[config.mk]
export PLATFORM = ihp-sg13g2
export DESIGN_NAME = tdes_ahb_master
export DESIGN_NICKNAME = d
export VERILOG_FILES = /design/src/rtl/tdes_ahb_master.sv
export SDC_FILE = /design/constraint.sdc
export NUM_CORES = 1
export LEC_CHECK = 0
export BUFFER_PORTS_ARGS = -buffer_cell sg13g2_buf_1
export CORE_MARGIN = 24
export CORE_UTILIZATION = 53
export CTS_BUF_LIST = sg13g2_buf_8
export CTS_CLUSTER_SIZE = 7
export DETAILED_ROUTE_END_ITERATION = 12
export PLACE_DENSITY = 0.83
export SKIP_LAST_GASP = 1
export SYNTH_ARGS = -nofsm -noshare
export SYNTH_HDL_FRONTEND = slang
export SYNTH_SLANG_ARGS = --single-unit
[constraint.sdc]
create_clock -name HCLK -period 7.9 [get_ports HCLK]
set_clock_uncertainty 0.2 [all_clocks]
set_input_delay 1.185 -clock HCLK [delete_from_list [all_inputs] [get_ports HCLK]]
set_output_delay 1.185 -clock HCLK [all_outputs]
set_load 0.01 [all_outputs]
[src/rtl/tdes_ahb_master.sv]
// rtl/tdes_ahb_master.sv - AHB-Lite master sequencing the Triple-DES slave register map
module tdes_ahb_master #(
  parameter int SLOT_CYCLES = 8,
  parameter int LAT_SLOTS   = 6,
  parameter int READ_OFFSET = 5
) (
  input  logic        HCLK,
  input  logic        HRESET,
  input  logic        start,
  input  logic        enc_dec,
  input  logic [63:0] key1,
  input  logic [63:0] key2,
  input  logic [63:0] key3,
  input  logic        in_valid,
  input  logic [63:0] in_data,
  input  logic        in_last,
  output logic        in_ready,
  output logic        out_valid,
  output logic [63:0] out_data,
  output logic        busy,
  output logic        err,
  input  logic        HREADY,
  input  logic        HRESP,
  input  logic [63:0] HRDATA,
  output logic        HSEL,
  output logic [31:0] HADDR,
  output logic        HWRITE,
  output logic [1:0]  HTRANS,
  output logic [63:0] HWDATA,
  output logic [2:0]  HSIZE,
  output logic [2:0]  HBURST,
  output logic [3:0]  HPROT,
  output logic        HMASTLOCK
);

  localparam int SW = $clog2(SLOT_CYCLES);
  localparam int OW = $clog2(LAT_SLOTS + 2);
  localparam logic [SW-1:0] LAST_CYC = SW'(SLOT_CYCLES - 1);
  localparam logic [SW-1:0] RD_CYC   = SW'(READ_OFFSET);
  localparam logic [SW-1:0] CAP_CYC  = SW'(READ_OFFSET + 1);
  localparam logic [SW-1:0] CFG_END  = SW'(4);
  localparam logic [OW-1:0] LAT      = OW'(LAT_SLOTS);
  localparam logic [31:0] A_MODE  = 32'hAAAAAAA0;
  localparam logic [31:0] A_CHUNK = 32'hAAAAAAA4;
  localparam logic [31:0] A_RES   = 32'hAAAAAAA8;
  localparam logic [1:0] TR_IDLE   = 2'b00;
  localparam logic [1:0] TR_NONSEQ = 2'b10;

  typedef enum logic [2:0] {IDLE, CFG, SLOT_WAIT, SLOT, DRAIN, ERROR} state_t;

  state_t        state, stateNext;
  logic [SW-1:0] slotCnt, slotCntNext;
  logic [OW-1:0] outCnt, outCntNext;
  logic          readSlot, readSlotNext;
  logic          modeReg, lastReg, dataPhase, errReg, accept;
  logic [63:0]   key1Reg, key2Reg, key3Reg, chunkReg;
  logic          wrData, rdData, errHit, advance;

  assign HSIZE     = 3'b011;
  assign HBURST    = 3'b000;
  assign HPROT     = 4'h3;
  assign HMASTLOCK = 1'b0;
  assign err       = errReg;
  assign busy      = (state == CFG) || (state == SLOT_WAIT) || (state == SLOT) || (state == DRAIN);

  // Chunk write data phase is slot cycle 1; result data phase follows the read address cycle.
  assign wrData  = (state == SLOT) && (slotCnt == SW'(1));
  assign rdData  = ((state == SLOT) || (state == DRAIN)) && readSlot && (slotCnt == CAP_CYC);
  // An error response aborts everything regardless of HREADY.
  assign errHit  = dataPhase && HRESP;
  assign advance = HREADY || (state == IDLE) || (state == ERROR);

  // Outstanding-chunk count after this cycle's write and read data phases.
  always_comb begin
    outCntNext = outCnt;
    if (wrData && !rdData) outCntNext = outCnt + 1'b1;
    else if (rdData && !wrData) outCntNext = outCnt - 1'b1;
  end

  // Next state and bus drive decoded from state and slot position.
  always_comb begin
    stateNext    = state;
    slotCntNext  = slotCnt;
    readSlotNext = readSlot;
    accept       = 1'b0;
    HSEL         = 1'b0;
    HADDR        = '0;
    HWRITE       = 1'b0;
    HTRANS       = TR_IDLE;
    HWDATA       = '0;
    in_ready     = 1'b0;
    case (state)
      IDLE, ERROR: begin
        if (start) begin
          stateNext   = CFG;
          slotCntNext = '0;
        end
      end
      CFG: begin
        HSEL   = 1'b1;
        HWRITE = 1'b1;
        if (slotCnt < CFG_END) begin
          HTRANS = TR_NONSEQ;
          HADDR  = {A_MODE[31:2], slotCnt[1:0]};
        end
        if (slotCnt == SW'(1)) HWDATA = {63'b0, modeReg};
        else if (slotCnt == SW'(2)) HWDATA = key1Reg;
        else if (slotCnt == SW'(3)) HWDATA = key2Reg;
        else if (slotCnt == CFG_END) HWDATA = key3Reg;
        if (slotCnt == CFG_END) begin
          stateNext   = SLOT_WAIT;
          slotCntNext = '0;
        end else begin
          slotCntNext = slotCnt + 1'b1;
        end
      end
      SLOT_WAIT: begin
        HSEL     = 1'b1;
        HWRITE   = 1'b1;
        in_ready = HREADY;
        // The handshake cycle doubles as slot cycle 0 so back-to-back chunks keep the slot rate.
        if (in_valid && HREADY) begin
          accept       = 1'b1;
          HTRANS       = TR_NONSEQ;
          HADDR        = A_CHUNK;
          stateNext    = SLOT;
          slotCntNext  = SW'(1);
          readSlotNext = (outCnt >= LAT);
        end
      end
      SLOT, DRAIN: begin
        HSEL   = 1'b1;
        HWRITE = 1'b1;
        if (wrData) HWDATA = chunkReg;
        if (readSlot && (slotCnt == RD_CYC)) begin
          HADDR  = A_RES;
          HWRITE = 1'b0;
          HTRANS = TR_NONSEQ;
        end
        if (slotCnt == LAST_CYC) begin
          slotCntNext = '0;
          if ((state == DRAIN) || lastReg) begin
            if (outCntNext == '0) begin
              stateNext = IDLE;
            end else begin
              stateNext    = DRAIN;
              readSlotNext = 1'b1;
            end
          end else begin
            stateNext = SLOT_WAIT;
          end
        end else begin
          slotCntNext = slotCnt + 1'b1;
        end
      end
      default: stateNext = IDLE;
    endcase
  end

  // Control state; everything holds while the slave stretches a phase.
  always_ff @(posedge HCLK or posedge HRESET) begin
    if (HRESET) begin
      state     <= IDLE;
      slotCnt   <= '0;
      outCnt    <= '0;
      readSlot  <= 1'b0;
      dataPhase <= 1'b0;
      errReg    <= 1'b0;
      modeReg   <= 1'b0;
      key1Reg   <= '0;
      key2Reg   <= '0;
      key3Reg   <= '0;
      chunkReg  <= '0;
      lastReg   <= 1'b0;
    end else if (errHit) begin
      state     <= ERROR;
      slotCnt   <= '0;
      outCnt    <= '0;
      readSlot  <= 1'b0;
      dataPhase <= 1'b0;
      errReg    <= 1'b1;
    end else if (advance) begin
      state     <= stateNext;
      slotCnt   <= slotCntNext;
      outCnt    <= outCntNext;
      readSlot  <= readSlotNext;
      dataPhase <= (HTRANS == TR_NONSEQ);
      if (((state == IDLE) || (state == ERROR)) && start) begin
        modeReg <= enc_dec;
        key1Reg <= key1;
        key2Reg <= key2;
        key3Reg <= key3;
        errReg  <= 1'b0;
      end
      if (accept) begin
        chunkReg <= in_data;
        lastReg  <= in_last;
      end
    end
  end

  // Result capture when the read data phase completes without error.
  always_ff @(posedge HCLK or posedge HRESET) begin
    if (HRESET) begin
      out_valid <= 1'b0;
      out_data  <= '0;
    end else begin
      out_valid <= rdData && HREADY && !errHit;
      if (rdData && HREADY && !errHit) out_data <= HRDATA;
    end
  end

endmodule

**After elaboration in Yosys (flattened, before gate mapping)**

Index checks and enable logic that the tools add are counted.

- Output and inout port bits: 179
- Logic and storage cells: 129
- Register bits after elaboration: 335

- Add/subtract/negate cells: 3
- Equal/unequal tests: 19
- Order comparisons: 2
- Bitwise operators: 1
- Reduce and logical (&&, ||, !) cells: 38
- Multiplexer cells: 52

Operator list:

| cell | count |
|---|---|
| $mux 64 | 5 |
| $pmux 64 s2 | 1 |
| $mux 32 | 3 |
| $pmux 32 s3 | 1 |
| $mux 3 | 18 |
| $pmux 3 s4 | 2 |
| $eq 3x3->1 const B | 6 |
| $mux 1 | 16 |
| $eq 3x2->1 const B | 4 |
| $ne 3x3->1 const B | 4 |
| $logic_and 1x1->1 | 11 |
| $logic_or 1x1->1 | 8 |
| $add 3x1->3 const B | 2 |
| $eq 3x1->1 const B | 2 |
| $logic_not 3->1 | 2 |
| $mux 2 | 3 |
| $ne 3x2->1 const B | 2 |
| $pmux 2 s3 | 1 |
| $reduce_and 3->1 | 2 |
| $reduce_and 6->1 | 1 |
| $reduce_or 2->1 | 3 |
| $reduce_and 5->1 | 1 |
| $reduce_bool 5->1 | 1 |
| $pmux 1 s2 | 2 |
| other kinds (11) | 14 |

**Depth between registers and ports, before layout**

Gate-level depths: netlist (run 1).

- Depth after elaboration: 14
- Mapped depth: 10

**Worst setup path before layout (run 1)**

No wires, ideal clock.

- Kind: input port to output port
- Start: input HREADY
- End: output HADDR[11]
- Required time: 6.515 ns
- Data arrival time: 2.072 ns
- Stages: 8
- Path slack: 4.443 ns
- Path through: buf_2 inv_2 nor3_1 and2_1 buf_2 nor3_1 inv_1 buf_1

- Cells in the longest elaborated chain, start to end: 3

RTL lines:

| element | line | text |
|---|---|---|
| from (decl) | 22 | `input logic HREADY,` |
| $logic_and 1x1->1 | 122 | `if (in_valid && HREADY) begin` |
| $mux 32 | 122 |  |
| $pmux 32 s3 | 92 | `case (state)` |
| to (decl) | 26 | `output logic [31:0] HADDR,` |

No other way between the ends.

**Worst setup path in the final report (run 1)**

- Start: register slotCnt[1]
- End: output HWDATA[29]

- Cells in the longest elaborated chain, start to end: 6
- Elaborated cells between the ends (all ways): 11
- Classes of those cells: eq/ne: 4; mux: 6; reduce/logical: 1

RTL lines:

| element | line | text |
|---|---|---|
| from (decl) | 52 | `logic [SW-1:0] slotCnt, slotCntNext;` |
| from (signal assigned) | 184 | `slotCnt <= slotCntNext;` |
| $eq 3x3->1 | 109 | `else if (slotCnt == CFG_END) HWDATA = key3Reg;` |
| $mux 64 | 109 |  |
| $mux 64 | 108 | `else if (slotCnt == SW'(3)) HWDATA = key2Reg;` |
| $mux 64 | 107 | `else if (slotCnt == SW'(2)) HWDATA = key1Reg;` |
| $mux 64 | 106 | `if (slotCnt == SW'(1)) HWDATA = {63'b0, modeReg};` |
| $pmux 64 s2 (*) | 92 |  |
| to (decl) | 29 | `output logic [63:0] HWDATA,` |

Mark *: on every way between the ends. The rest lies on a longest branch, timed or not.

==> run summary, run 1 <==
status -> completed
Vias/cell -> 6.40
Critical Path Fanout Max -> 8
total CTS buffers -> 57
Metal4 WL -> 2200 µm
final count of hold timing violations -> 0
Arrival @ worst endpoint -> 2.34 ns
htree depth -> 3
CP startpoint kind -> flip-flop
total routed wirelength -> 69,000 µm
pwr/cell area -> 176 mW/mm²
post-synth cell types -> 33
min cycle time layout -> 3.73 ns
Place WS -> 4.24 ns
CP Cell Sequence -> buf_1 > inv_1 > nor2_1 > buf_1 > buf_1 > buf_1 > buf_1 > a22oi_1 > o21ai_1 > a22oi_1 > inv_1 > buf_1
Die H -> 277 µm
fin area -> 0.0326 mm²
Final Setup Violations -> 0
register area -> 0.0164 mm²
row count -> 59
Metal3 WL -> 32,500 µm
CP delay by family, top -> buffers and inverters
Crit Path Class -> reg2out
leading cell types in the layout, fill and taps excluded -> 655 x buf_1, 335 x dfrbpq_1, 325 x mux2_1
sequential share of the synthesized area -> 59.2%
Fmax -> 268 MHz
die area -> 0.0765 mm²
Final Power -> 5740 µW
MaxCap Viol Count -> 0
drt pass-1 iters -> 6
largest net degree at the start of global routing -> 9
TNS Setup -> 0 ns
I/O Buffers -> 480
highest routed layer -> Metal5
area of the multi-input gates -> 0.00953 mm²
DIE WIDTH -> 277 µm
root buf cell -> buf_8
CTS resizes -> 0
Total GRT Usage -> 11.4%
Worst EP required -> 6.51 ns
n_diodes -> 0
total number of yosys warnings -> 1
commonest non-fill, non-tap cell in the layout -> buf_1
fin crit share -> 47.2%
Crit path buffers/inverters -> 8
share of post-route cells with drive strength above 1 -> 3.46%
worst-case clock buffer depth -> 3
most common cell type on the critical path -> buf_1
# Taps -> 0
WL Metal2 -> 34,300 µm
cells after synthesis -> 1,254
first-pass GRT wire length -> 99,900 µm
fill count -> 2,331
Lkg Pwr -> 1.37 µW
unrepaired setup endpoints after global routing -> false
Setup Buffers After CTS -> 0
peak supply drop -> 1.94 mV
antenna violations before repair -> 0
Total Nets Final -> 2,180
CP peak stage delay -> 0.29 ns
clock sinks -> 335
Initial DRC Count -> 739
boundary pin count -> 507
Slowest cell on crit path -> nor2_1
Mean Syn Cell Area -> 22.1 µm²
Cell Area, Placed -> 0.0313 mm²
worst hold path type -> reg2reg
Max Slew Vio Count -> 0
total core area -> 0.0510 mm²
Initial Util -> 54.4%
synthesized area -> 0.0277 mm²
dpl hpwl -> 57,100 µm
Placed Cells -> 1,793
total global routing overflow -> 0
drt wl/cell -> 37.3 µm
number of global-route vias before repair -> 12,500
CTS tree -> done
Hold-fix buffers, CTS -> 0
latest clock arrival within the worst-skew pair -> 0.29 ns
post-route ant nets -> 0
DRC viols -> 0
area grow syn2layout -> 17.8%
max-fanout violation count -> 0
setup slack after layout -> 4.17 ns
CTS clk-pin slew, worst paths -> 0.03 ns
relative slew slack -> 82.5%
nature of the critical path endpoint -> output pin
Finished Layout Cells -> 1,851
worst-margin pin slew -> 0.438 ns
routed vias -> 11,800
Seq cells post-synth -> 335
RePlAce Congestion -> 0.652
-- metal layers --
metal	track usage, %	up-vias
Metal1	-	5834
Metal2	27.5	5672
Metal3	18.9	336
Metal4	0.106	2
Metal5	0	-
-- through the flow --
stage	util, %	hold WS [ns]
2_1_floorplan	-	0.0946
3_3_place_gp	61.4	0.0863
3_5_place_dp	61.4	0.0915
4_1_cts	64.1	0.100
5_1_grt	64.1	0.125
6_report	64.1	0.0973
-- cell usage after synthesis --
cell type    n  area share [%]
dfrbpq_1   335              59
mux2_1     325              21
a22oi_1    131             5.1
o21ai_1     82             2.7
buf_1       79             2.1
inv_1       72             1.4
nand2_1     72             1.9
buf_2       45             1.5
a21oi_1     17            0.56
buf_8       15             1.3
nor2_1      13            0.34
and2_1      11            0.36
nor3_1       8            0.26
nand3_1      7            0.23
nor2b_1      6            0.20
a221oi_1     4            0.21
xnor2_1      4            0.21
a21o_1       3            0.14
nand2b_1     3           0.098
nor4_1       3            0.12
and4_1       2            0.10
inv_2        2           0.052
nand4_1      2           0.079
nor2b_2      2           0.092
or4_1        2            0.10
xor2_1       2            0.10
and3_1       1           0.046
buf_4        1           0.052
nand2_2      1           0.039
nand2b_2     1           0.052
nor3_2       1           0.059
tiehi        1           0.026
tielo        1           0.026
-- power by group --
group          internal, µW  total, µW  switching [µW]
Clock                   531        949             417
Combinational           674       1280             605
Sequential             3250       3510             264
Total                  4450       5740            1290
-- registers in the layout (all words and copies together) (netlist names) --
name       flops
chunkReg      64
dataPhase      1
err            1
key1Reg       64
key2Reg       64
key3Reg       64
lastReg        1
modeReg        1
outCnt         3
out_data      64
out_valid      1
readSlot       1
slotCnt        3
state          3
-- path summary, 6_finish.rpt --
kind / to / from / cells after the start / slack [ns]
worst max-delay path: HWDATA[29] / slotCnt[1] / 12 / 4.17
worst min-delay path: err / err / 2 / 0.1
worst max register to register: key3Reg[26] / state[0] / 13 / 4.78
worst min register to register: err / err / 2 / 0.1
max in group asynchronous: key2Reg[54] / HRESET / 8 / 4.87
min in group asynchronous: key3Reg[62] / HRESET / 3 / 1.30
-- final cells by class --
type	instances	area share, %
sequential	335	50.3
clock buffer	57	4.12
tie	26	0.578
multi-input combinational	703	29.2
inverter	74	1.25
timing repair buffer	655	14.6
clock inverter	1	0.0167
-- worst register-to-register path, stage delays in order (launching register included) --
cell and delay (ns):
dfrbpq_1 0.22, buf_1 0.17, buf_1 0.21, xor2_1 0.13
nor2_1 0.11, and3_1 0.15, buf_1 0.20, buf_1 0.24
buf_1 0.22, buf_1 0.21, buf_1 0.20, buf_1 0.26
buf_1 0.26, mux2_1 0.21
-- logic make-up after synthesis --
family	count (synthesis)	share of synthesized area [%]
XOR/XNOR	6	0.314
buffers and inverters	214	6.34
flip-flops	335	59.2
AND/OR/NAND/NOR	135	4.07
other	2	0.0524
AO/OA/AOI/OAI	237	8.72
multiplexers	325	21.3
No activity file was read; power rests on OpenSTA's default activity.
==> inputs of run 2 (changes only) <==
--- a/config.mk
+++ b/config.mk
@@ -5,13 +5,14 @@
 export SDC_FILE = /design/constraint.sdc
 export NUM_CORES = 1
 export LEC_CHECK = 0
+export ABC_AREA = 1
 export BUFFER_PORTS_ARGS = -buffer_cell sg13g2_buf_1
 export CORE_MARGIN = 24
-export CORE_UTILIZATION = 53
+export CORE_UTILIZATION = 48
 export CTS_BUF_LIST = sg13g2_buf_8
 export CTS_CLUSTER_SIZE = 7
 export DETAILED_ROUTE_END_ITERATION = 12
-export PLACE_DENSITY = 0.83
+export PLACE_DENSITY = 0.79
 export SKIP_LAST_GASP = 1
 export SYNTH_ARGS = -nofsm -noshare
 export SYNTH_HDL_FRONTEND = slang
==> constraint.sdc (replaced) <==
create_clock -name HCLK -period 3.2 [get_ports HCLK]
set_clock_uncertainty 0.2 [all_clocks]
set_input_delay 0.48 -clock HCLK [delete_from_list [all_inputs] [get_ports HCLK]]
set_output_delay 0.48 -clock HCLK [all_outputs]
set_load 0.01 [all_outputs]
==> run 2 against run 1 <==
Compared with the run above:
- die area increased by 8.6%
- sequential cell count unchanged
- count of clock-buffer cells in the layout unchanged
- non-clock buffer count increased by 10
- clock power increased by 150%
- hold slack got worse by 0.0042 ns
- routed wire length decreased by 0.18%
- critical path depth decreased by 3
- worst setup slack got worse by 3.6 ns
- total power increased by 150%
- synthesized cell count increased by 13%
- register-to-register slack got worse by 3.8 ns
- critical endpoint is now HWDATA[53]
- largest cell class unchanged
- largest power group unchanged
- highest routed layer is now Metal4
==> run summary, run 2 <==
DRC viols -> 0 (unchanged)
Initial Util -> 49.3% (-5.1 points)
sw power -> 3290 µW (+160%)
Worst EP required -> 2.52 ns (-3.99 ns)
Crit path buffers/inverters -> 3 (-5)
nature of the critical path endpoint -> output pin
Comb pwr share -> 23.6% (+1.3 points)
dpl hpwl -> 57,200 µm (+0.16%)
drt wl/cell -> 33.6 µm (-9.7%)
worst-case clock buffer depth -> 3 (unchanged)
sw frac -> 23.1% (+0.71 points)
Hold-fix buffers, CTS -> 0 (unchanged)
worst hold path type -> reg2reg
total number of yosys warnings -> 1 (unchanged)
CP delay by family, top -> simple AND/OR/NAND/NOR gates
Mean Syn Cell Area -> 19.5 µm² (-12%)
Cell Int Power -> 11,000 µW (+150%)
max-fanout violation count -> 0 (unchanged)
# Taps -> 0 (unchanged)
CP startpoint kind -> flip-flop
total global routing overflow -> 0 (unchanged)
TNS Setup -> 0 ns (unchanged)
row count -> 62 (+5.1%)
MaxCap Viol Count -> 0 (unchanged)
share of post-route cells with drive strength above 1 -> 4.99% (+1.5 points)
post-synth cell types -> 30 (-9.1%)
boundary pin count -> 507 (unchanged)
total routed wirelength -> 68,800 µm (-0.18%)
root buf cell -> buf_8
min cycle time layout -> 2.60 ns
Crit Path Class -> reg2out
leading area contributor after synthesis -> dfrbpq_1
status -> completed
synthesized area -> 0.0277 mm² (about the same)
Slowest cell on crit path -> nor2_1
unrepaired setup endpoints after global routing -> false
CP Cell Sequence -> nand2_1 > nor2_1 > buf_1 > buf_1 > nand2_1 > nand3_1 > nand2_1 > o21ai_1 > buf_1
ranking of synthesized cells by area -> dfrbpq_1 59%, mux2_1 17%, nand2_1 7.3%, o21ai_1 2.5%, nand3_1 2.5%
first-pass GRT wire length -> 100,000 µm (+0.59%)
fill count -> 2,801 (+20%)
final core utilization -> 58.8% (-5.3 points)
drt pass-1 iters -> 5 (-1)
relative slew slack -> 70.4% (-12 points)
post-synth top area share -> 59.2% (about the same)
DIE WIDTH -> 288 µm (+4.2%)
Clock power frac -> 16.5% (about the same)
worst-margin pin slew -> 0.741 ns (+0.303 ns)
CP peak stage delay -> 0.35 ns (+0.06 ns)
Post-synth top flop -> dfrbpq_1
Arrival @ worst endpoint -> 1.92 ns (-0.42 ns)
commonest non-fill, non-tap cell in the layout -> buf_1
sequential power share -> 59.9% (-1.3 points)
total core area -> 0.0562 mm² (+10%)
clock sinks -> 335 (unchanged)
die area -> 0.0831 mm² (+8.6%)
sequential share of the synthesized area -> 59.2% (about the same)
routed vias -> 11,900 (+0.41%)
Initial DRC Count -> 581 (-21%)
I/O Buffers -> 480 (unchanged)
Vias/cell -> 5.81 (-9.2%)
Post-synth top cells -> 335 x dfrbpq_1, 279 x nand2_1, 258 x mux2_1
most frequent cell after synthesis -> dfrbpq_1
CTS clk-pin slew, worst paths -> 0.03 ns (about the same)
Die H -> 288 µm (+4.2%)
post-route ant nets -> 0 (unchanged)
Total Nets Final -> 2,374 (+8.9%)
cells after synthesis -> 1,419 (+13%)
Critical Path Fanout Max -> 8 (unchanged)
Fmax -> 385 MHz
number of global-route vias before repair -> 13,000 (+4.0%)
Setup Buffers After CTS -> 0 (unchanged)
final count of hold timing violations -> 0 (unchanged)
Lkg Pwr -> 1.68 µW (+22%)
peak supply drop -> 10.7 mV (+450%)
CTS resizes -> 0 (unchanged)
Total GRT Usage -> 10.5% (-0.93 points)
pwr/cell area -> 431 mW/mm² (+150%)
Seq cells post-synth -> 335 (unchanged)
Final Setup Violations -> 0 (unchanged)
largest net degree at the start of global routing -> 9 (unchanged)
total CTS buffers -> 57 (unchanged)
fin crit share -> 81.3%
antenna violations before repair -> 0 (unchanged)
area grow syn2layout -> 19.3%
latest clock arrival within the worst-skew pair -> 0.29 ns (about the same)
CTS tree -> done
RePlAce Congestion -> 0.618 (-5.2%)
Max Slew Vio Count -> 0 (unchanged)
htree depth -> 3 (unchanged)
leading cell types in the layout, fill and taps excluded -> 649 x buf_1, 335 x dfrbpq_1, 279 x nand2_1
run 2: cell count changes after synthesis, sizes merged, moves of 4 or more:
cell and delta:
nor2b -5, o21ai -6, nand3 +68, buf -19
nor2 +70, nand2 +219, a21oi +50, inv +13
mux2 -67, and2 -11, a22oi -127, xnor2 -4
run 2: path summary, 6_finish.rpt:
check | slack (ns) | cells past startpoint | end | start
max in group asynchronous | 1.63 | 6 | out_data[58] | HRESET
max | 0.60 | 9 | HWDATA[53] | slotCnt[1]
min in group asynchronous | 0.27 | 2 | key1Reg[53] | HRESET
max reg2reg | 0.97 | 8 | key2Reg[56] | state[1]
min reg2reg | 0.09 | 2 | chunkReg[3] | chunkReg[3]
min | 0.09 | 2 | chunkReg[3] | chunkReg[3]
run 2: logic make-up after synthesis:
family,Yosys count,synth area share [%]
compound gates,149,4.95
buf+inv,208,5.67
flops,335,59.2
mux,258,16.9
other cells,2,0.0524
simple gates,467,13.2
run 2: final cells by class:
cell class / instances / area (µm²) / share of cell area (%)
diodes: 1 / 5.44 / 0.0165
clock buffers: 57 / 1340 / 4.07
clock inverters: 1 / 5.44 / 0.0165
inverters: 87 / 492 / 1.49
multi-input cells: 874 / 9720 / 29.4
flip-flops and latches: 335 / 16400 / 49.6
tie cells: 26 / 189 / 0.571
repair buffers: 665 / 4900 / 14.8
run 2: worst min-delay path, stage by stage (launching register included):
cell and delay [ns]:
dfrbpq_1 0.17, inv_1 0.04, a21oi_1 0.05
run 2: power groups by stage:
stage	Sequential [µW]	Clock, µW	Combinational, µW
final	8530	2350	3370
after global routing	8660	2510	3700
after CTS	8540	2360	3380
after detailed placement	8580	0	3350
after global placement	8550	0	3280
after floorplan	8410	0	2440
run 2: per-stage QoR:
step	hold WS, ns	area (µm²)	std cells	total power, µW	setup slack [ns]
2_1_floorplan	0.0646	27900	1443	10800	0.857
3_3_place_gp	0.0801	31700	1987	11800	0.770
3_5_place_dp	0.0848	31700	1987	11900	0.770
4_1_cts	0.0938	33100	2045	14300	0.549
5_1_grt	0.105	33100	2045	14900	0.369
6_report	0.0931	33100	2046	14200	0.600
run 2: layer usage:
metal	vias up	global-route usage, %	wire [µm]
Metal4	0	0.0909	1120
Metal2	5537	23.3	33200
Metal5	-	0	0
Metal1	6186	-	-
Metal3	170	18.8	34600
